This design was run with a modified .lib file in place of the original IHP SG13G2 PDK's. Gate delays, capacitances and power were changed (see the excerpt below), so these are not the results of the original IHP SG13G2. The PDK's .lef, .gds and wire RC files are unchanged.

File: src/rtl/fewcore_rf_pkg.sv
// Shared defaults and FSM encoding for the
// register-file write controller.
package fewcore_rf_pkg;

  localparam int RF_XLEN    = 32;
  localparam int RF_AMOUNT  = 16;
  localparam int RF_ADDRLEN = 4;

  typedef enum logic {
    INIT = 1'b0,
    RUN  = 1'b1
  } state_t;

endpackage

File: src/rtl/rr_arbiter2.sv
// Two-input round-robin arbiter; pointer moves
// only when both inputs request together.
// Ports: clk, reset (sync, active-low), en,
// a_valid/b_valid in, a_grant/b_grant out.
module rr_arbiter2 (
  input  logic clk,
  input  logic reset,
  input  logic en,
  input  logic a_valid,
  input  logic b_valid,
  output logic a_grant,
  output logic b_grant
);

  logic prio_b;
  logic both;

  assign both = a_valid & b_valid;

  always_comb begin
    a_grant = 1'b0;
    b_grant = 1'b0;
    if (en) begin
      if (both) begin
        a_grant = ~prio_b;
        b_grant = prio_b;
      end else begin
        a_grant = a_valid;
        b_grant = b_valid;
      end
    end
  end

  always_ff @(posedge clk) begin
    if (!reset) begin
      prio_b <= 1'b0;
    end else if (en && both) begin
      prio_b <= ~prio_b;
    end
  end

endmodule

File: src/rtl/regfile_controller.sv
// Register-file write controller: zeroes the file after reset,
// then arbitrates ALU/load writebacks and tracks pending writes.
// Ports: clk, reset (sync, active-low); issue_* from decode with
// issue_stall back; a_*/b_* writeback requests with a_ready/b_ready;
// wEn/rd/data registered write port; busy scoreboard; init_done.
module regfile_controller
  import fewcore_rf_pkg::*;
#(
  parameter int XLEN       = RF_XLEN,
  parameter int AMOUNT     = RF_AMOUNT,
  parameter int ADDRESSLEN = RF_ADDRLEN
) (
  input  logic                  clk,
  input  logic                  reset,
  input  logic                  issue_valid,
  input  logic [ADDRESSLEN-1:0] issue_rd,
  input  logic [ADDRESSLEN-1:0] issue_rs1,
  input  logic [ADDRESSLEN-1:0] issue_rs2,
  input  logic                  issue_wb,
  output logic                  issue_stall,
  input  logic                  a_valid,
  input  logic [ADDRESSLEN-1:0] a_rd,
  input  logic [XLEN-1:0]       a_data,
  output logic                  a_ready,
  input  logic                  b_valid,
  input  logic [ADDRESSLEN-1:0] b_rd,
  input  logic [XLEN-1:0]       b_data,
  output logic                  b_ready,
  output logic                  wEn,
  output logic [ADDRESSLEN-1:0] rd,
  output logic [XLEN-1:0]       data,
  output logic [AMOUNT-1:0]     busy,
  output logic                  init_done
);

  // One extra bit so the counter can reach AMOUNT,
  // marking that the last init write has been presented.
  localparam int CW = ADDRESSLEN + 1;
  localparam logic [CW-1:0] CNT_ONE = CW'(1);
  localparam logic [CW-1:0] CNT_END = CW'(AMOUNT);

  state_t          state;
  state_t          state_nx;
  logic [CW-1:0]   cnt;
  logic            run;
  logic            init_last;
  logic            accept;
  logic            grant_a;
  logic            grant_b;
  logic [AMOUNT-1:0] busy_q;
  logic [AMOUNT-1:0] busy_eff;
  logic [AMOUNT-1:0] busy_nx;

  assign run       = (state == RUN);
  assign init_last = (cnt == CNT_END);
  assign init_done = run;
  assign busy      = busy_q;
  assign a_ready   = grant_a;
  assign b_ready   = grant_b;

  rr_arbiter2 u_arb (
    .clk     (clk),
    .reset   (reset),
    .en      (run),
    .a_valid (a_valid),
    .b_valid (b_valid),
    .a_grant (grant_a),
    .b_grant (grant_b)
  );

  always_ff @(posedge clk) begin
    if (!reset) begin
      state <= INIT;
    end else begin
      state <= state_nx;
    end
  end

  always_comb begin
    state_nx = state;
    unique case (state)
      INIT: if (init_last) state_nx = RUN;
      RUN:  state_nx = RUN;
      default: state_nx = INIT;
    endcase
  end

  always_comb begin
    busy_eff    = busy_q;
    busy_eff[0] = 1'b0;
    issue_stall = 1'b1;
    if (run) begin
      issue_stall = issue_valid
        & (busy_eff[issue_rs1]
         | busy_eff[issue_rs2]
         | (issue_wb & busy_eff[issue_rd]));
    end
  end

  assign accept = issue_valid & ~issue_stall;

  // Clear before set so an issue landing on the
  // write edge keeps its new pending bit.
  always_comb begin
    busy_nx = busy_q;
    if (wEn) busy_nx[rd] = 1'b0;
    if (accept && issue_wb && (issue_rd != '0)) begin
      busy_nx[issue_rd] = 1'b1;
    end
    busy_nx[0] = 1'b0;
  end

  always_ff @(posedge clk) begin
    if (!reset) begin
      cnt    <= CNT_ONE;
      wEn    <= 1'b0;
      rd     <= '0;
      data   <= '0;
      busy_q <= '0;
    end else begin
      wEn    <= 1'b0;
      busy_q <= busy_nx;
      if (!run) begin
        if (!init_last) begin
          wEn  <= 1'b1;
          rd   <= cnt[ADDRESSLEN-1:0];
          data <= '0;
          cnt  <= cnt + CNT_ONE;
        end
      end else if (grant_a) begin
        if (a_rd != '0) begin
          wEn  <= 1'b1;
          rd   <= a_rd;
          data <= a_data;
        end
      end else if (grant_b) begin
        if (b_rd != '0) begin
          wEn  <= 1'b1;
          rd   <= b_rd;
          data <= b_data;
        end
      end
    end
  end

endmodule

File: config.mk
export PLATFORM = ihp-sg13g2
export DESIGN_NAME = regfile_controller
export DESIGN_NICKNAME = d
export VERILOG_FILES = /design/src/rtl/fewcore_rf_pkg.sv /design/src/rtl/rr_arbiter2.sv /design/src/rtl/regfile_controller.sv
export SDC_FILE = /design/constraint.sdc
export NUM_CORES = 1
export LEC_CHECK = 0
export ABC_AREA = 1
export BUFFER_PORTS_ARGS = -buffer_cell sg13g2_buf_2
export CORE_MARGIN = 24
export CORE_UTILIZATION = 51
export CTS_BUF_LIST = sg13g2_buf_2
export CTS_CLUSTER_SIZE = 8
export DETAILED_ROUTE_END_ITERATION = 10
export LIB_FILES = /design/modified/sg13g2_stdcell_typ_1p20V_25C.lib
export PLACE_DENSITY = 0.81
export SKIP_LAST_GASP = 1
export SLEW_MARGIN = 40
export SYNTH_ARGS = -nofsm -noshare
export SYNTH_HDL_FRONTEND = slang
export SYNTH_SLANG_ARGS = --single-unit
export TNS_END_PERCENT = 20
File: constraint.sdc
create_clock -name clk -period 1 [get_ports clk]
set_input_delay 0.1 -clock clk [delete_from_list [all_inputs] [get_ports clk]]
set_output_delay 0.1 -clock clk [all_outputs]
set_load 0.02 [all_outputs]
File: ihp-sg13g2_excerpts/config.mk
# Excerpt of ihp-sg13g2/config.mk
# The design's config.mk overrides what is set with ?=.
export DONT_USE_CELLS += \
sg13g2_lgcp_1 \
sg13g2_sighold \
sg13g2_slgcp_1 \
sg13g2_dfrbp_2
export IO_PLACER_V ?= Metal2
export IO_PLACER_H ?= Metal3
export CORE_MARGIN ?= 17.5
export PLACE_DENSITY ?= 0.65
export MIN_ROUTING_LAYER    ?= Metal2
export MAX_ROUTING_LAYER    ?= Metal5
File: ihp-sg13g2_excerpts/tech.lef
# Excerpt of ihp-sg13g2/lef/sg13g2_tech.lef
LAYER Metal1
  TYPE ROUTING ;
  DIRECTION HORIZONTAL ;
  PITCH 0.42 ;
  WIDTH 0.16 ;
END Metal1
LAYER Metal2
  TYPE ROUTING ;
  DIRECTION VERTICAL ;
  PITCH 0.48 ;
  WIDTH 0.20 ;
END Metal2
LAYER Metal3
  TYPE ROUTING ;
  DIRECTION HORIZONTAL ;
  PITCH 0.42 ;
  WIDTH 0.20 ;
END Metal3
LAYER Metal4
  TYPE ROUTING ;
  DIRECTION VERTICAL ;
  PITCH 0.48 ;
  WIDTH 0.20 ;
END Metal4
LAYER Metal5
  TYPE ROUTING ;
  DIRECTION HORIZONTAL ;
  PITCH 0.42 ;
  WIDTH 0.20 ;
END Metal5
# Excerpt of ihp-sg13g2/lef/sg13g2_stdcell.lef
SITE CoreSite
  CLASS CORE ;
  SIZE 0.48 BY 3.78 ;
END CoreSite
File: ihp-sg13g2_excerpts/setRC.tcl
# Excerpt of ihp-sg13g2/setRC.tcl
# kohm/um and pF/um, for estimates until the routed wires are extracted.
set_layer_rc -layer Metal2 -resistance 2.53519E-03 -capacitance 1.69121E-04
set_layer_rc -layer Metal3 -resistance 1.54329E-03 -capacitance 1.82832E-04
set_layer_rc -layer Metal4 -resistance 6.31424E-04 -capacitance 1.66454E-04
set_layer_rc -layer Metal5 -resistance 6.84051E-04 -capacitance 8.57431E-05
set_wire_rc -signal -resistance 2.07259E-03 -capacitance 1.73072E-04
set_wire_rc -clock -resistance 2.48603E-03 -capacitance 1.44812E-04
File: ihp-sg13g2_excerpts/modified/cells.lib
/* modified .lib (not the original values) */
/* Excerpt of the modified library that the flow read. Cells: for some kinds of gate, the type with
   the most total area after synthesis of the first run. Some cells of the worst setup path after
   layout of the first run are included. Some of that path's arcs have their delay table, with only
   the index points near the path's slews and loads. Where several tables fit an arc's edges, the
   slowest sets its delay; tables that set no delay on this path are left out. The other tables are
   samples, cut to their first index points. Everything else is left out. */
/* /design/modified/sg13g2_stdcell_typ_1p20V_25C.lib (modified) */
library (sg13g2_stdcell_typ_1p20V_25C) {
  delay_model : table_lookup;
  capacitive_load_unit (1,pf);
  leakage_power_unit : "1pW";
  time_unit : "1ns";
  voltage_unit : "1V";
  nom_voltage : 1.2;
  power_lut_template (POWER_7x7ds1) {
    variable_1 : input_transition_time;
    variable_2 : total_output_net_capacitance;
  }
  lu_table_template (TIMING_DELAY_7x7ds1) {
    variable_1 : input_net_transition;
    variable_2 : total_output_net_capacitance;
  }
  power_lut_template (passive_POWER_7x1ds1) {
    variable_1 : input_transition_time;
  }
  cell (sg13g2_a21oi_1) {
    area : 9.072;
    cell_leakage_power : 328.549;
    pin (Y) {
      direction : "output";
      function : "!((A1*A2)+B1)";
      internal_power () {
        related_pin : "B1";
        rise_power (POWER_7x7ds1) {
          index_1 ("0.0186, 0.0966, 0.174");
          index_2 ("0.001, 0.0234, 0.039");
          values ( \
            "0.0015213, 0.00182483, 0.00179683", \
            "0.00148097, 0.00165601, 0.00168859", \
            "0.00158544, 0.00160408, 0.00164444" \
          );
        }
      }
    }
    pin (A1) {
      direction : "input";
      capacitance : 0.00204947;
    }
    pin (A2) {
      direction : "input";
      capacitance : 0.00207365;
    }
    pin (B1) {
      direction : "input";
      capacitance : 0.00195724;
    }
  }
  cell (sg13g2_a21oi_2) {
    area : 14.5152;
    pin (Y) {
      direction : "output";
      function : "!((A1*A2)+B1)";
      timing () {
        related_pin : "B1";
        timing_sense : negative_unate;
        timing_type : combinational;
        when : "(A1 * !A2)";
        cell_rise (TIMING_DELAY_7x7ds1) {
          index_1 ("0.0186, 0.0966");
          index_2 ("0.001, 0.0468, 0.078");
          values ( \
            "0.0265315, 0.116951, 0.176703", \
            "0.0435958, 0.140206, 0.200113" \
          );
        }
      }
    }
    pin (A1) {
      direction : "input";
      capacitance : 0.00395287;
    }
    pin (A2) {
      direction : "input";
      capacitance : 0.00413459;
    }
    pin (B1) {
      direction : "input";
      capacitance : 0.00383527;
    }
  }
  cell (sg13g2_and2_1) {
    area : 9.072;
    cell_leakage_power : 198.158;
    pin (X) {
      direction : "output";
      function : "(A*B)";
      timing () {
        related_pin : "A";
        timing_sense : positive_unate;
        timing_type : combinational;
        cell_rise (TIMING_DELAY_7x7ds1) {
          index_1 ("0.0186, 0.0966");
          index_2 ("0.001, 0.0234");
          values ( \
            "0.0397785, 0.0810492", \
            "0.0590923, 0.100947" \
          );
        }
      }
    }
    pin (A) {
      direction : "input";
      capacitance : 0.0019832;
    }
    pin (B) {
      direction : "input";
      capacitance : 0.00197817;
    }
  }
  cell (sg13g2_buf_8) {
    area : 23.5872;
    cell_leakage_power : 1198.35;
    pin (X) {
      direction : "output";
      function : "A";
      timing () {
        related_pin : "A";
        timing_sense : positive_unate;
        timing_type : combinational;
        cell_fall (TIMING_DELAY_7x7ds1) {
          index_1 ("0.0186, 0.0966, 0.174");
          index_2 ("0.001, 0.1872");
          values ( \
            "0.0460198, 0.0938663", \
            "0.0731445, 0.121874", \
            "0.091204, 0.141513" \
          );
        }
      }
    }
    pin (A) {
      direction : "input";
      capacitance : 0.00796618;
    }
  }
  cell (sg13g2_dfrbpq_1) {
    area : 48.9888;
    cell_leakage_power : 1378.39;
    pin (Q) {
      direction : "output";
      function : "IQ";
      timing () {
        related_pin : "CLK";
        timing_sense : non_unate;
        timing_type : rising_edge;
        cell_fall (TIMING_DELAY_7x7ds1) {
          index_1 ("0.0186, 0.0966");
          index_2 ("0.001, 0.0234, 0.039");
          values ( \
            "0.0971996, 0.131744, 0.153551", \
            "0.120893, 0.155517, 0.17741" \
          );
        }
      }
    }
    pin (CLK) {
      direction : "input";
      capacitance : 0.0026035;
      internal_power () {
        rise_power (passive_POWER_7x1ds1) {
          index_1 ("0.0186, 0.0966");
          values ( \
            "0.00596527, 0.00575667" \
          );
        }
      }
    }
    pin (D) {
      direction : "input";
      capacitance : 0.00133444;
    }
    pin (RESET_B) {
      direction : "input";
      capacitance : 0.00478146;
    }
    ff (IQ,IQN) {
      clear : "RESET_B'";
      clocked_on : "CLK";
      next_state : "D";
    }
  }
  cell (sg13g2_inv_1) {
    area : 5.4432;
    cell_leakage_power : 151.208;
    pin (Y) {
      direction : "output";
      function : "!(A)";
    }
    pin (A) {
      direction : "input";
      capacitance : 0.00260938;
    }
  }
  cell (sg13g2_inv_2) {
    area : 7.2576;
    pin (Y) {
      direction : "output";
      function : "!(A)";
      timing () {
        related_pin : "A";
        timing_sense : negative_unate;
        timing_type : combinational;
        cell_fall (TIMING_DELAY_7x7ds1) {
          index_1 ("0.0186, 0.0966");
          index_2 ("0.001, 0.0468");
          values ( \
            "0.0134962, 0.0559002", \
            "0.0266901, 0.0914542" \
          );
        }
      }
    }
    pin (A) {
      direction : "input";
      capacitance : 0.00516414;
    }
  }
  cell (sg13g2_nand2_2) {
    area : 10.8864;
    pin (Y) {
      direction : "output";
      function : "!(A*B)";
      timing () {
        related_pin : "B";
        timing_sense : negative_unate;
        timing_type : combinational;
        cell_fall (TIMING_DELAY_7x7ds1) {
          index_1 ("0.0186, 0.0966");
          index_2 ("0.001, 0.0468");
          values ( \
            "0.0238133, 0.0945613", \
            "0.0407224, 0.120809" \
          );
        }
      }
    }
    pin (A) {
      direction : "input";
      capacitance : 0.00531204;
    }
    pin (B) {
      direction : "input";
      capacitance : 0.00542747;
    }
  }
  cell (sg13g2_nand3_1) {
    area : 9.072;
    cell_leakage_power : 238.015;
    pin (Y) {
      direction : "output";
      function : "!(A*B*C)";
      internal_power () {
        related_pin : "C";
        rise_power (POWER_7x7ds1) {
          index_1 ("0.0186, 0.0966");
          index_2 ("0.001, 0.0234");
          values ( \
            "0.00190926, 0.00191894", \
            "0.00173691, 0.00183232" \
          );
        }
      }
    }
    pin (A) {
      direction : "input";
      capacitance : 0.00273578;
    }
    pin (B) {
      direction : "input";
      capacitance : 0.00285902;
    }
    pin (C) {
      direction : "input";
      capacitance : 0.00283021;
    }
  }
  cell (sg13g2_nor2_2) {
    area : 10.8864;
    cell_leakage_power : 247.133;
    pin (Y) {
      direction : "output";
      function : "!(A+B)";
      timing () {
        related_pin : "A";
        timing_sense : negative_unate;
        timing_type : combinational;
        cell_rise (TIMING_DELAY_7x7ds1) {
          index_1 ("0.0186, 0.0966, 0.174");
          index_2 ("0.001, 0.0234");
          values ( \
            "0.0303338, 0.0817763", \
            "0.0483006, 0.105411", \
            "0.0574346, 0.123762" \
          );
        }
      }
    }
    pin (A) {
      direction : "input";
      capacitance : 0.00458462;
    }
    pin (B) {
      direction : "input";
      capacitance : 0.00442741;
    }
  }
  cell (sg13g2_o21ai_1) {
    area : 9.072;
    cell_leakage_power : 268.477;
    pin (Y) {
      direction : "output";
      function : "!((A1+A2)*B1)";
      timing () {
        related_pin : "A2";
        timing_sense : negative_unate;
        timing_type : combinational;
        cell_rise (TIMING_DELAY_7x7ds1) {
          index_1 ("0.0186, 0.0966");
          index_2 ("0.001, 0.0234");
          values ( \
            "0.0356751, 0.131982", \
            "0.0536174, 0.153715" \
          );
        }
      }
    }
    pin (A1) {
      direction : "input";
      capacitance : 0.00330412;
    }
    pin (A2) {
      direction : "input";
      capacitance : 0.00327379;
    }
    pin (B1) {
      direction : "input";
      capacitance : 0.00314544;
    }
  }
  cell (sg13g2_tiehi) {
    area : 7.2576;
    cell_leakage_power : 92.3251;
    pin (L_HI) {
      direction : "output";
      function : "1";
    }
  }
}
Results with the modified .lib:
* Word-level counts from Yosys, hierarchy flattened
Index checks and enable logic that the tools add are counted.
Word-level totals: register bits after elaboration 60
Operators by class: add/sub/neg operators 1, magnitude comparators 6, eq/ne operators 5, muxes and demuxes 37, bitwise logic cells 13, reduce and logical (&&, ||, !) cells 10
Operators by type and width (count):
- $mux W32 | 6
- $mux W16 | 2
- $mux W4 | 6
- $lt A4 B5 Y1 const B | 4
- $mux W1 | 17
- $and A16 B16 Y16 | 1
- $not A16 Y16 | 1
- $or A16 B16 Y16 | 1
- $bmux W1 S4 | 3
- $reduce_bool A4 Y1 | 3
- $demux W1 S4 | 2
- $ge A4 B1 Y1 const B | 2
- $ne A3 B2 Y1 const B | 2
- $add A5 B1 Y5 const B | 1
- $eq A5 B5 Y1 const B | 1
- $logic_and A1 B1 Y1 | 5
- $and A1 B1 Y1 | 4
- $not A1 Y1 | 4
- $reduce_and A4 Y1 | 1
- $ne A3 B3 Y1 const B | 1
- $ne A2 B2 Y1 const B | 1
- $or A1 B1 Y1 | 2
- $pmux W1 S2 | 1
- $reduce_and A2 Y1 | 1

* Depth between registers and ports, before layout
Gate-level depths: netlist of the first run.
depth in word-level cells 11, gate-level depth with buffers 14

* By module
Synthesis of the first run repeated with hierarchy kept, for this count alone.
Second synthesis, totals: cells, all modules 436, area total of the unflattened synthesis 6196.6 um2
Modules (own cells, without submodules):
- regfile_controller | instances 1, cells an instance 424, area an instance 6044.2 um2, seq. area each 2841.4 um2
- rr_arbiter2 | instances 1, cells an instance 12, area an instance 152.4 um2, seq. area each 49.0 um2

* Least setup slack after synthesis of the first run
Ideal clock, no wire load.
path type register to register, start register state (netlist: init_done), end register data[14], setup time 76 ps, data arrival time 696 ps, data required time 924 ps, slack 228 ps, stages on the path, launching flop included 14, clock period less this slack 772 ps, cells stage by stage dfrbpq_1 > buf_8 > inv_8 > nor2_2 > nand2_1 > buf_4 > nor2_2 > nand4_1 > nand2_2 > buf_8 > buf_8 > a21oi_2 > a21oi_2 > nor2_2
On the way: longest elaborated chain between the ends 3, elaborated cells on any way between the ends 9, those cells by class eq/ne: 4; mux: 4; reduce/logical: 1
RTL lines:
- start: declaration | line regfile_controller.sv:42 | state_t state;
- start signal: assignment | line regfile_controller.sv:75 | state <= state_nx;
- $mux W1 | line rr_arbiter2.sv:23 | if (en) begin
- $ne A3 B2 Y1 (no source line), or another cell as far along
- $reduce_and A4 Y1 (no source line) / $mux W32 (equally long branches)
- end signal: assignment | line regfile_controller.sv:134 | data <= a_data;
- end signal: assignment | line regfile_controller.sv:140 | data <= b_data;
- end: declaration | line regfile_controller.sv:31 | output logic [XLEN-1:0] data,
Several ways; a longest one is shown, not always the timed one. A chain may end at the register's enable or synchronous reset.

* Final worst setup path of the first run
start register busy_q[10] (netlist: busy[10]), end output issue_stall
On the way: longest elaborated chain between the ends 6, elaborated cells on any way between the ends 11, those cells by class mux: 7; bitwise: 4
RTL lines:
- start: declaration | line regfile_controller.sv:50 | logic [AMOUNT-1:0] busy_q;
- start signal: assignment | line regfile_controller.sv:122 | busy_q <= busy_nx;
- $bmux W1 S4 (on tied branches) | line regfile_controller.sv:94, regfile_controller.sv:95, regfile_controller.sv:96
- $mux W1 (on tied branches) | line regfile_controller.sv:94, regfile_controller.sv:95, regfile_controller.sv:96
- $or A1 B1 Y1 / $and A1 B1 Y1 (equally long branches) | line regfile_controller.sv:95, regfile_controller.sv:96
- $or A1 B1 Y1 * | line regfile_controller.sv:96 | | (issue_wb & busy_eff[issue_rd]));
- $and A1 B1 Y1 * | line regfile_controller.sv:94 | & (busy_eff[issue_rs1]
- $mux W1 * | line regfile_controller.sv:92 | if (run) begin
- end: declaration | line regfile_controller.sv:20 | output logic issue_stall,
Every way passes the cells marked *; elsewhere a longest branch is shown, timed or not. The select of a mux whose other input is x is not followed.

* The excerpt's cells in the synthesized netlist of the first run
Instances and area:
- dfrbpq_1 | count 59, total area 2890.3 um2
- a21oi_1 | count 81, total area 734.8 um2
- nand3_1 | count 69, total area 626.0 um2
- a21oi_2 | count 27, total area 391.9 um2
- nor2_2 | count 33, total area 359.3 um2
- o21ai_1 | count 36, total area 326.6 um2
- buf_8 | count 13, total area 306.6 um2
- inv_1 | count 45, total area 244.9 um2
- nand2_2 | count 2, total area 21.8 um2
- inv_2 | count 2, total area 14.5 um2
- and2_1 | count 1, total area 9.1 um2
- tiehi | count 1, total area 7.3 um2
- types not in the excerpt (17) | count 156, total area 1239.2 um2
- all cells | count 525, total area 7172.2 um2

* Cell delays on the worst setup path of the routed design of the first run
With extracted wires. A load is pins plus wire; the timer also models wire resistance, so a delay can differ from the table's value at that load.
Start of the path: path type register to output, clock arrival at the launching flip-flop 0.2178 ns
Arcs:
- dfrbpq_1 | arc CLK->Q, edges rise->fall, wire delay to the input 0.0000 ns, input slew 0.0401 ns, load capacitance 0.0217 pF, arc delay 0.1355 ns
- nand3_1 | arc B->Y, edges fall->rise, wire delay to the input 0.0002 ns, input slew 0.0466 ns, load capacitance 0.0071 pF, arc delay 0.0413 ns
- nand2_1 | arc B->Y, edges rise->fall, wire delay to the input 0.0001 ns, input slew 0.0381 ns, load capacitance 0.0083 pF, arc delay 0.0514 ns
- o21ai_1 | arc A2->Y, edges fall->rise, wire delay to the input 0.0002 ns, input slew 0.0423 ns, load capacitance 0.0075 pF, arc delay 0.0695 ns
- nand2_2 | arc B->Y, edges rise->fall, wire delay to the input 0.0001 ns, input slew 0.0662 ns, load capacitance 0.0092 pF, arc delay 0.0477 ns
- o21ai_1 | arc A2->Y, edges fall->rise, wire delay to the input 0.0002 ns, input slew 0.0342 ns, load capacitance 0.0109 pF, arc delay 0.0819 ns
- nand2_2 | arc A->Y, edges rise->fall, wire delay to the input 0.0002 ns, input slew 0.0844 ns, load capacitance 0.0118 pF, arc delay 0.0518 ns
- a21oi_2 | arc B1->Y, edges fall->rise, wire delay to the input 0.0003 ns, input slew 0.0395 ns, load capacitance 0.0248 pF, arc delay 0.0787 ns
- inv_2 | arc A->Y, edges rise->fall, wire delay to the input 0.0007 ns, input slew 0.0829 ns, load capacitance 0.0097 pF, arc delay 0.0359 ns
- buf_8 | arc A->X, edges fall->fall, wire delay to the input 0.0001 ns, input slew 0.0241 ns, load capacitance 0.0228 pF, arc delay 0.0534 ns
End of the path: data arrival time 0.8675 ns, data required time 0.9000 ns, slack 0.0325 ns

Results with the modified .lib:
==> results_dict.tcl, run 1 <==
set metrics [dict create \
    clk_latency_ns 0.22 \
    cp_cell_sequence "nand3_1 -> nand2_1 -> o21ai_1 -> nand2_2 -> o21ai_1 -> nand2_2 -> a21oi_2 -> inv_2 -> buf_8" \
    antenna_found_initial 0 \
    hold_slack_ns 0.0346 \
    cp_top_family "compound AO/OA/AOI/OAI gates" \
    gp_congestion 0.567 \
    layout_commonest_cell "buf_2" \
    status "complete, but fails checks" \
    setup-violations-final 0 \
    skew_ns 0.00751 \
    max_freq_mhz 1030 \
    drtIter0Drc 243 \
    numCtsBuffers 17 \
    critPathMaxStageDelay_ns 0.14 \
    finish.utilization_pct 68.2 \
    ir_drop_mv 5.43 \
    num_tap_cells 0 \
    drt_pass1_iterations 4 \
    track_usage_pct 8.97 \
    arrival_ns 0.87 \
    power_density_nw_per_um2 316 \
    vias_per_cell 5.51 \
    core-area_sq_um 13400 \
    antenna_violating_nets_post_route 0 \
    portBuffers 145 \
    cp-start-kind "flip-flop" \
    syn-cell-area_sq_um 7170 \
    root_buffer "buf_2" \
    worst-path-max-fanout 4 \
    grt_max_degree 17 \
    syn_inst 525 \
    io_pins 147 \
    start_util_pct 53.3 \
    criticalPathCategory "reg2out" \
    slew_viol_final 0 \
    cp.required_ns 0.90 \
    seq_area_frac_synth_pct 40.3 \
    violations "fanout limit" \
    clock_sinks 59 \
    rows 30 \
    final_cell_mix "167 x buf_2, 81 x a21oi_1, 77 x nand2_1" \
    power_uw 2900 \
    synth.distinct_cells 29 \
    die_area_sq_um 27800 \
    die_w_um 167 \
    max_cap_viol_count 0 \
    place_hpwl_um 15600 \
    clock_path_buffers 2 \
    nets 862 \
    wl_um 18700 \
    leakage_uw 0.573 \
    vias 4269 \
    clkTransAtPathRegs_ns 0.04 \
    cts_tree "done" \
    hold_viol_final 0 \
    synth_warnings 1 \
    drv_fanout 1 \
    syn_avg_cell_area_sq_um 13.7 \
    r2r_slack_ns 0.13 \
    hold_class "in2reg" \
    crit_slowest_cell "dfrbpq_1" \
    area_growth_pct 27.9 \
    pre_cts_ws_ns -0.0215 \
    ys_seq_elements 59 \
    dp_cells 744 \
    period_minus_slack_ns 0.968 \
    grt_pass1_wl_um 28600 \
    gr-total-overflow 0 \
    n_antenna_cell 0 \
    tightestPinTransition_ns 0.180 \
    slew_headroom_pct 92.8 \
    crit_buf_inv 2 \
    worst_slack_ns 0.0325 \
    fin_cells 775 \
    die_height_um 167 \
    htreeDepth 4 \
    drive_above_1_share_pct 32.5 \
    wl_per_cell_um 24.1 \
    grt_pass1_vias 4277 \
    drc 0 \
    period_share_pct 96.8 \
    cp-end-kind "output port" \
    rsz0062_at_grt "true" \
]
## report_power, final
group          internal (uW)  total [uW]  switching (uW)
clock                    295         829             534
sequential              1730        1750            15.5
combinational            124         321             197
total                   2150        2900             746
## through the flow
step	TNS (ns)	instance area [sq um]
floorplan	0	7590
global placement	-0.224	8870
detailed placement	-0.0907	8870
CTS	-0.00248	9120
global route	-0.139	9170
finish	0	9170
## timing repair
| action | in CTS | in global routing |
|---|---|---|
| hold buffers | 1 | 1 |
| endpoints found under the hold margin | 4 | 1 |
| setup buffers | 4 | 3 |
| endpoints found under the setup margin | 2 | 2 |
| pin swaps | 3 | 4 |
| gates resized for setup | 10 | 2 |
## kinds of logic after synthesis
kind of cell | share of synthesized area [%]
and+or+nand+nor | 27.4
AOI/OAI and AO/OA | 21.3
buffers and inverters | 10.8
DFF | 40.3
other | 0.202
## final cells by class
type / instances / area, sq um
Tie cell: 60 / 435
Fill cell: 715 / 4270
Inverter: 50 / 301
Clock buffer: 17 / 154
Timing Repair Buffer: 204 / 1850
Clock inverter: 5 / 27.2
Multi-Input combinational cell: 380 / 3500
Sequential cell: 59 / 2900
## final timing paths
kind,from,end,cells past startpoint
max,busy[10]$_SDFF_PN0_,issue_stall,9
min,a_data[20],data[20]$_SDFFE_PN0P_,5
max reg2reg,busy[10]$_SDFF_PN0_,busy[14]$_SDFF_PN0_,10
min reg2reg,data[13]$_SDFFE_PN0P_,data[13]$_SDFFE_PN0P_,2
## synth_stat cells (all sizes together)
cell type  count  share of area, %
o21ai         36               4.6
and2           1              0.13
nand4          1              0.15
nor2b          1              0.13
tiehi          1              0.10
buf           34               6.6
a221oi         2              0.40
a21o           2              0.35
tielo          1              0.10
nand3         69               8.7
nand2         81               8.3
dfrbpq        59                40
a21oi        108                16
a22oi          2              0.30
nor4           1              0.15
nor3           7               1.1
inv           50               4.2
nand2b         3              0.38
nor2          66               8.3
## registers in the layout, indices dropped and copies added, names as in the netlist
name	count
init_done	1
wEn	1
busy	15
data	32
rd	4
cnt	5
u_arb.prio_b	1
## worst min-delay path, delay by kind of cell
family | cells | cell delay [ns]
AO/OA/AOI/OAI | 2 | 0.05
buffers and inverters | 1 | 0.04
AND/OR/NAND/NOR | 2 | 0.04
## routing by layer
| metal | vias up | global-route usage (%) | routed length (um) |
|---|---|---|---|
| Metal1 | 2237 | - | - |
| Metal2 | 1893 | 23.6 | 10100 |
| Metal3 | 136 | 13.1 | 7700 |
| Metal4 | 3 | 0.447 | 847 |
| Metal5 | - | 0 | 21 |
(Power assumes the default switching activity.)
==> run 2: changes to the inputs <==
--- a/config.mk
+++ b/config.mk
@@ -8,12 +8,12 @@
 export ABC_AREA = 1
 export BUFFER_PORTS_ARGS = -buffer_cell sg13g2_buf_2
 export CORE_MARGIN = 24
-export CORE_UTILIZATION = 51
+export CORE_UTILIZATION = 45
 export CTS_BUF_LIST = sg13g2_buf_2
 export CTS_CLUSTER_SIZE = 8
 export DETAILED_ROUTE_END_ITERATION = 10
 export LIB_FILES = /design/modified/sg13g2_stdcell_typ_1p20V_25C.lib
-export PLACE_DENSITY = 0.81
+export PLACE_DENSITY = 0.73
 export SKIP_LAST_GASP = 1
 export SLEW_MARGIN = 40
 export SYNTH_ARGS = -nofsm -noshare
Results with the modified .lib:
==> results_dict.tcl, run 2 (same netlist as run 1, synthesis figures left out) <==
set metrics [dict create \
    status "complete, but fails checks" \
    violations "fanout limit" \
    vias_per_cell 5.50 \
    wl_um 18800 \
    grt_pass1_wl_um 29400 \
    power_density_nw_per_um2 317 \
    grtUsagemetal2_pct 22.4 \
    drc 0 \
    cp_top_family "buffers and inverters" \
    skew_ns 0.00661 \
    area_growth_pct 27.3 \
    track_usage_pct 8.36 \
    core-area_sq_um 15300 \
    top_register "data" \
    pre_cts_ws_ns 0.0596 \
    setup-violations-final 0 \
    worst_r2r_path_depth 10 \
    hold_start "a_data[20]" \
    hold_class "in2reg" \
    place_hpwl_um 15700 \
    r2r_end "data[17]$_SDFFE_PN0P_" \
    cp-start-kind "input port" \
    layout_commonest_cell "buf_2" \
    start_util_pct 47.0 \
    worst-path-max-fanout 8 \
    grt_max_degree 17 \
    max_cap_viol_count 0 \
    grtUsagemetal4_pct 0.0145 \
    grt_pass1_vias 4314 \
    cp_cell_sequence "dlygate4sd3_1 -> buf_2 -> nand2_1 -> nand2_1 -> buf_1 -> buf_1 -> buf_1 -> nand3_1 -> a21oi_2 -> a21oi_2 -> nor2_2" \
    slew_viol_final 0 \
    max_freq_mhz 1080 \
    r2r_slack_ns 0.14 \
    portBuffers 145 \
    crit_slowest_cell "dlygate4sd3_1" \
    hold_viol_final 0 \
    n_antenna_cell 0 \
    worst_r2r_startpoint "init_done$_SDFF_PN0_" \
    largest_reg_flops 32 \
    final_cell_mix "166 x buf_2, 79 x a21oi_1, 78 x nand2_1" \
    cts_tree "done" \
    drtIter0Drc 208 \
    crit_start "b_valid" \
    worst-path-stages 11 \
    antenna_violating_nets_post_route 0 \
    drt_pass1_iterations 5 \
    criticalPathCategory "in2reg" \
    clock_path_buffers 2 \
    clk_latency_ns 0.21 \
    path_common_cell "buf_1" \
    gr-total-overflow 0 \
    grtUsagemetal3_pct 12.2 \
    io_pins 147 \
    die_height_um 174 \
    gp_congestion 0.587 \
    worst_slack_ns 0.0771 \
    slew_headroom_pct 91.4 \
    period_minus_slack_ns 0.923 \
    arrival_ns 1.06 \
    cp.required_ns 1.13 \
    die_area_sq_um 30400 \
    cp-end-kind "flip-flop" \
    vias 4260 \
    clock_sinks 59 \
    clkTransAtPathRegs_ns 0.04 \
    antenna_found_initial 0 \
    wl_per_cell_um 24.3 \
    cp-endpoint "data[17]$_SDFFE_PN0P_" \
    num_tap_cells 0 \
    tightestPinTransition_ns 0.216 \
    power_uw 2890 \
    critPathMaxStageDelay_ns 0.27 \
    crit_buf_inv 5 \
    nets 861 \
    drive_above_1_share_pct 32.7 \
    numCtsBuffers 17 \
    ir_drop_mv 7.77 \
    grt_busiest_layer "Metal2" \
    root_buffer "buf_2" \
    rows 32 \
    drv_fanout 1 \
    leakage_uw 0.751 \
    htreeDepth 4 \
    period_share_pct 92.3 \
    die_w_um 174 \
]
run 2: per-stage QoR:
| stage | util, % | instance area, sq um | TNS (ns) | hold WS (ns) | cells |
|---|---|---|---|---|---|
| global route | 59.8 | 9130 | -0.00646 | 0.00314 | 774 |
| global placement | 57.7 | 8810 | 0 | 0.178 | 740 |
| finish | 59.8 | 9130 | 0 | 0.0483 | 774 |
| floorplan | - | 7590 | 0 | 0.169 | 583 |
| detailed placement | 57.7 | 8810 | 0 | 0.180 | 740 |
| CTS | 59.0 | 9000 | 0 | 0.00198 | 763 |
run 2: layer usage:
metal	wire, um	share of wire [%]
Metal2	10300	55
Metal3	7660	41
Metal4	791	4.2
Metal5	37	0.20
run 2: tightest hold or removal path: cells and delay by family:
kind | cells | cell delay (ns)
compound gates | 2 | 0.05
simple gates | 2 | 0.04
buf+inv | 1 | 0.04
run 2: worst min path at each step:
stage                                            to  slack [ns]  cells after the start
after detailed placement      data[16]$_SDFFE_PN0P_        0.18                      2
after CTS                 u_arb.prio_b$_SDFFE_PN0P_       0.002                      3
final                         data[20]$_SDFFE_PN0P_        0.05                      5
after global placement        data[16]$_SDFFE_PN0P_        0.18                      2
after floorplan           u_arb.prio_b$_SDFFE_PN0P_        0.17                      2
after global routing           data[4]$_SDFFE_PN0P_       0.003                      5
run 2: where the power goes:
group,internal [uW],switching (uW),total (uW)
Combinational,126,203,330
Clock,295,516,812
Sequential,1740,14.6,1750
run 2: final cells by class:
type / count / area [sq um]
tie: 60 / 435
clock buffer: 17 / 154
sequential: 59 / 2910
inverter: 50 / 299
multi-input combinational: 380 / 3510
fill: 877 / 6140
timing repair buffer: 203 / 1790
clock inverter: 5 / 27.2
run 2: repair_timing:
action / CTS / global route
hold buffers: 1 / 1
setup endpoints to repair: 0 / 1
gates resized for setup: 0 / 15
setup buffers: 0 / 10
hold endpoints to repair: 3 / 1
==> run 3: changes to the inputs <==
--- a/config.mk
+++ b/config.mk
@@ -7,6 +7,7 @@
 export LEC_CHECK = 0
 export ABC_AREA = 1
 export BUFFER_PORTS_ARGS = -buffer_cell sg13g2_buf_2
+export CAP_MARGIN = 20
 export CORE_MARGIN = 24
 export CORE_UTILIZATION = 45
 export CTS_BUF_LIST = sg13g2_buf_2
@@ -14,6 +15,7 @@
 export DETAILED_ROUTE_END_ITERATION = 10
 export LIB_FILES = /design/modified/sg13g2_stdcell_typ_1p20V_25C.lib
 export PLACE_DENSITY = 0.73
+export REMOVE_ABC_BUFFERS = 1
 export SKIP_LAST_GASP = 1
 export SLEW_MARGIN = 40
 export SYNTH_ARGS = -nofsm -noshare
Results with the modified .lib:
==> results_dict.tcl, run 3 (same netlist as run 1, synthesis figures left out) <==
set metrics [dict create \
    worst_r2r_path_depth 11 \
    max_freq_mhz 1060 \
    violations "fanout limit" \
    area_growth_pct 28.7 \
    status "complete, but fails checks" \
    rsz0062_at_grt "true" \
    antenna_found_initial 0 \
    max_cap_viol_count 0 \
    criticalPathCategory "reg2out" \
    root_buffer "buf_2" \
    worst-path-max-fanout 6 \
    arrival_ns 0.84 \
    layout_commonest_cell "buf_2" \
    core-area_sq_um 15300 \
    numCtsBuffers 17 \
    num_tap_cells 0 \
    hold_path_end "u_arb.prio_b$_SDFFE_PN0P_" \
    path_common_cell "nand2_1" \
    period_minus_slack_ns 0.945 \
    wl_um 19400 \
    fin_cells 786 \
    portBuffers 145 \
    drtIter0Drc 252 \
    grt_max_degree 17 \
    clock_path_buffers 2 \
    hold_start "b_valid" \
    n_antenna_cell 0 \
    critPathMaxStageDelay_ns 0.13 \
    wl_per_cell_um 24.7 \
    crit_buf_inv 2 \
    die_height_um 174 \
    final_cell_mix "166 x buf_2, 81 x a21oi_1, 79 x nand2_1" \
    slew_headroom_pct 92.8 \
    gp_congestion 0.602 \
    die_w_um 174 \
    worst_slack_ns 0.0551 \
    setup-violations-final 0 \
    r2r_end "data[8]$_SDFFE_PN0P_" \
    leakage_uw 0.736 \
    hold_class "in2reg" \
    gr-total-overflow 0 \
    pre_cts_ws_ns 0.0393 \
    period_share_pct 94.5 \
    hold_depth 3 \
    power_density_nw_per_um2 315 \
    track_usage_pct 8.40 \
    cp-end-kind "output port" \
    antenna_violating_nets_post_route 0 \
    worst_r2r_startpoint "init_done$_SDFF_PN0_" \
    htreeDepth 4 \
    place_hpwl_um 15900 \
    drt_pass1_iterations 4 \
    r2r_slack_ns 0.14 \
    io_pins 147 \
    drc 0 \
    drv_fanout 1 \
    clkTransAtPathRegs_ns 0.04 \
    vias 4347 \
    clock_sinks 59 \
    largest_reg_flops 32 \
    cp_top_family "compound AO/OA/AOI/OAI gates" \
    grt_pass1_wl_um 29200 \
    drive_above_1_share_pct 31.9 \
    ir_drop_mv 13.6 \
    skew_ns 0.0112 \
    dp_cells 744 \
    vias_per_cell 5.53 \
    rows 32 \
    crit_slowest_cell "dfrbpq_2" \
    hold_viol_final 0 \
    die_area_sq_um 30400 \
    start_util_pct 47.0 \
    tightestPinTransition_ns 0.181 \
    grt_pass1_vias 4381 \
    cp.required_ns 0.90 \
    cp_cell_sequence "nand3_1 -> nand2_1 -> o21ai_1 -> nand2_1 -> o21ai_1 -> nand2_1 -> a21oi_2 -> inv_2 -> buf_8" \
    slew_viol_final 0 \
    cp-start-kind "flip-flop" \
    clk_latency_ns 0.21 \
    top_register "data" \
    nets 873 \
    cts_tree "done" \
]
[run 3: cell count changes in the layout (fill, tap and decap cells not counted), moves of 2 or more]
| cell | change |
|---|---|
| buf_4 | -2 |
| dfrbpq_2 | -2 |
| a21oi_1 | +2 |
| inv_2 | +2 |
| buf_1 | +12 |
| dfrbpq_1 | +2 |
| buf_8 | +3 |
| inv_1 | -2 |
| a21oi_2 | -2 |
[run 3: what timing repair did]
| action | CTS | global route |
|---|---|---|
| setup endpoints to repair | 2 | 3 |
| hold buffers | 1 | 0 |
| setup buffers | 0 | 19 |
| endpoints found under the hold margin | 1 | 0 |
| pin swaps | 0 | 6 |
| resized for setup | 1 | 15 |
[run 3: final cells by class]
cell class / count / area [sq um]
fillers: 890 / 6040
multi-input cells: 380 / 3490
flip-flops and latches: 59 / 2910
repair buffers: 215 / 1910
tie cells: 60 / 435
inverters: 50 / 303
clock buffers: 17 / 154
clock inverters: 5 / 27.2
[run 3: per-layer routing]
| layer | wire length (um) | track usage [%] |
|---|---|---|
| Metal3 | 9070 | 14.1 |
| Metal2 | 9670 | 20.0 |
| Metal5 | 0 | 0 |
| Metal4 | 710 | 0.145 |
[run 3: tightest hold or removal path: cells and delay by family]
family	cells	cell delay (ns)
AOI/OAI and AO/OA	1	0.03
and+or+nand+nor	1	0.03
buffers and inverters	1	0.05
[run 3: where the power goes]
group / internal [uW] / switching, uW
clock network: 296 / 530
logic: 123 / 202
registers: 1740 / 16.4
[run 3: through the flow]
step           util [%]  power [uW]  TNS [ns]  cell area, sq um  hold slack (ns)
2_1_floorplan         -        1890    -17.05              7120            0.150
3_3_place_gp       58.0        2070         0              8850            0.177
3_5_place_dp       58.0        2080         0              8850            0.180
4_1_cts            59.3        2920   -0.0376              9050           0.0107
5_1_grt            60.4        3070    -0.118              9230          0.00862
6_report           60.4        2900         0              9230           0.0293
[run 3: worst max-delay path by stage]
stage	startpoint	endpoint	slack, ns	cells past startpoint
6_report	busy[9]$_SDFF_PN0_	issue_stall	0.06	9
5_1_grt	busy[8]$_SDFF_PN0_	issue_stall	-0.06	9
4_1_cts	init_done$_SDFF_PN0_	init_done	-0.04	5
3_5_place_dp	issue_rd[1]	busy[12]$_SDFF_PN0_	0.04	13
3_3_place_gp	issue_rd[1]	busy[13]$_SDFF_PN0_	0.02	13
2_1_floorplan	init_done$_SDFF_PN0_	rd[0]$_SDFFE_PN0P_	-0.47	7
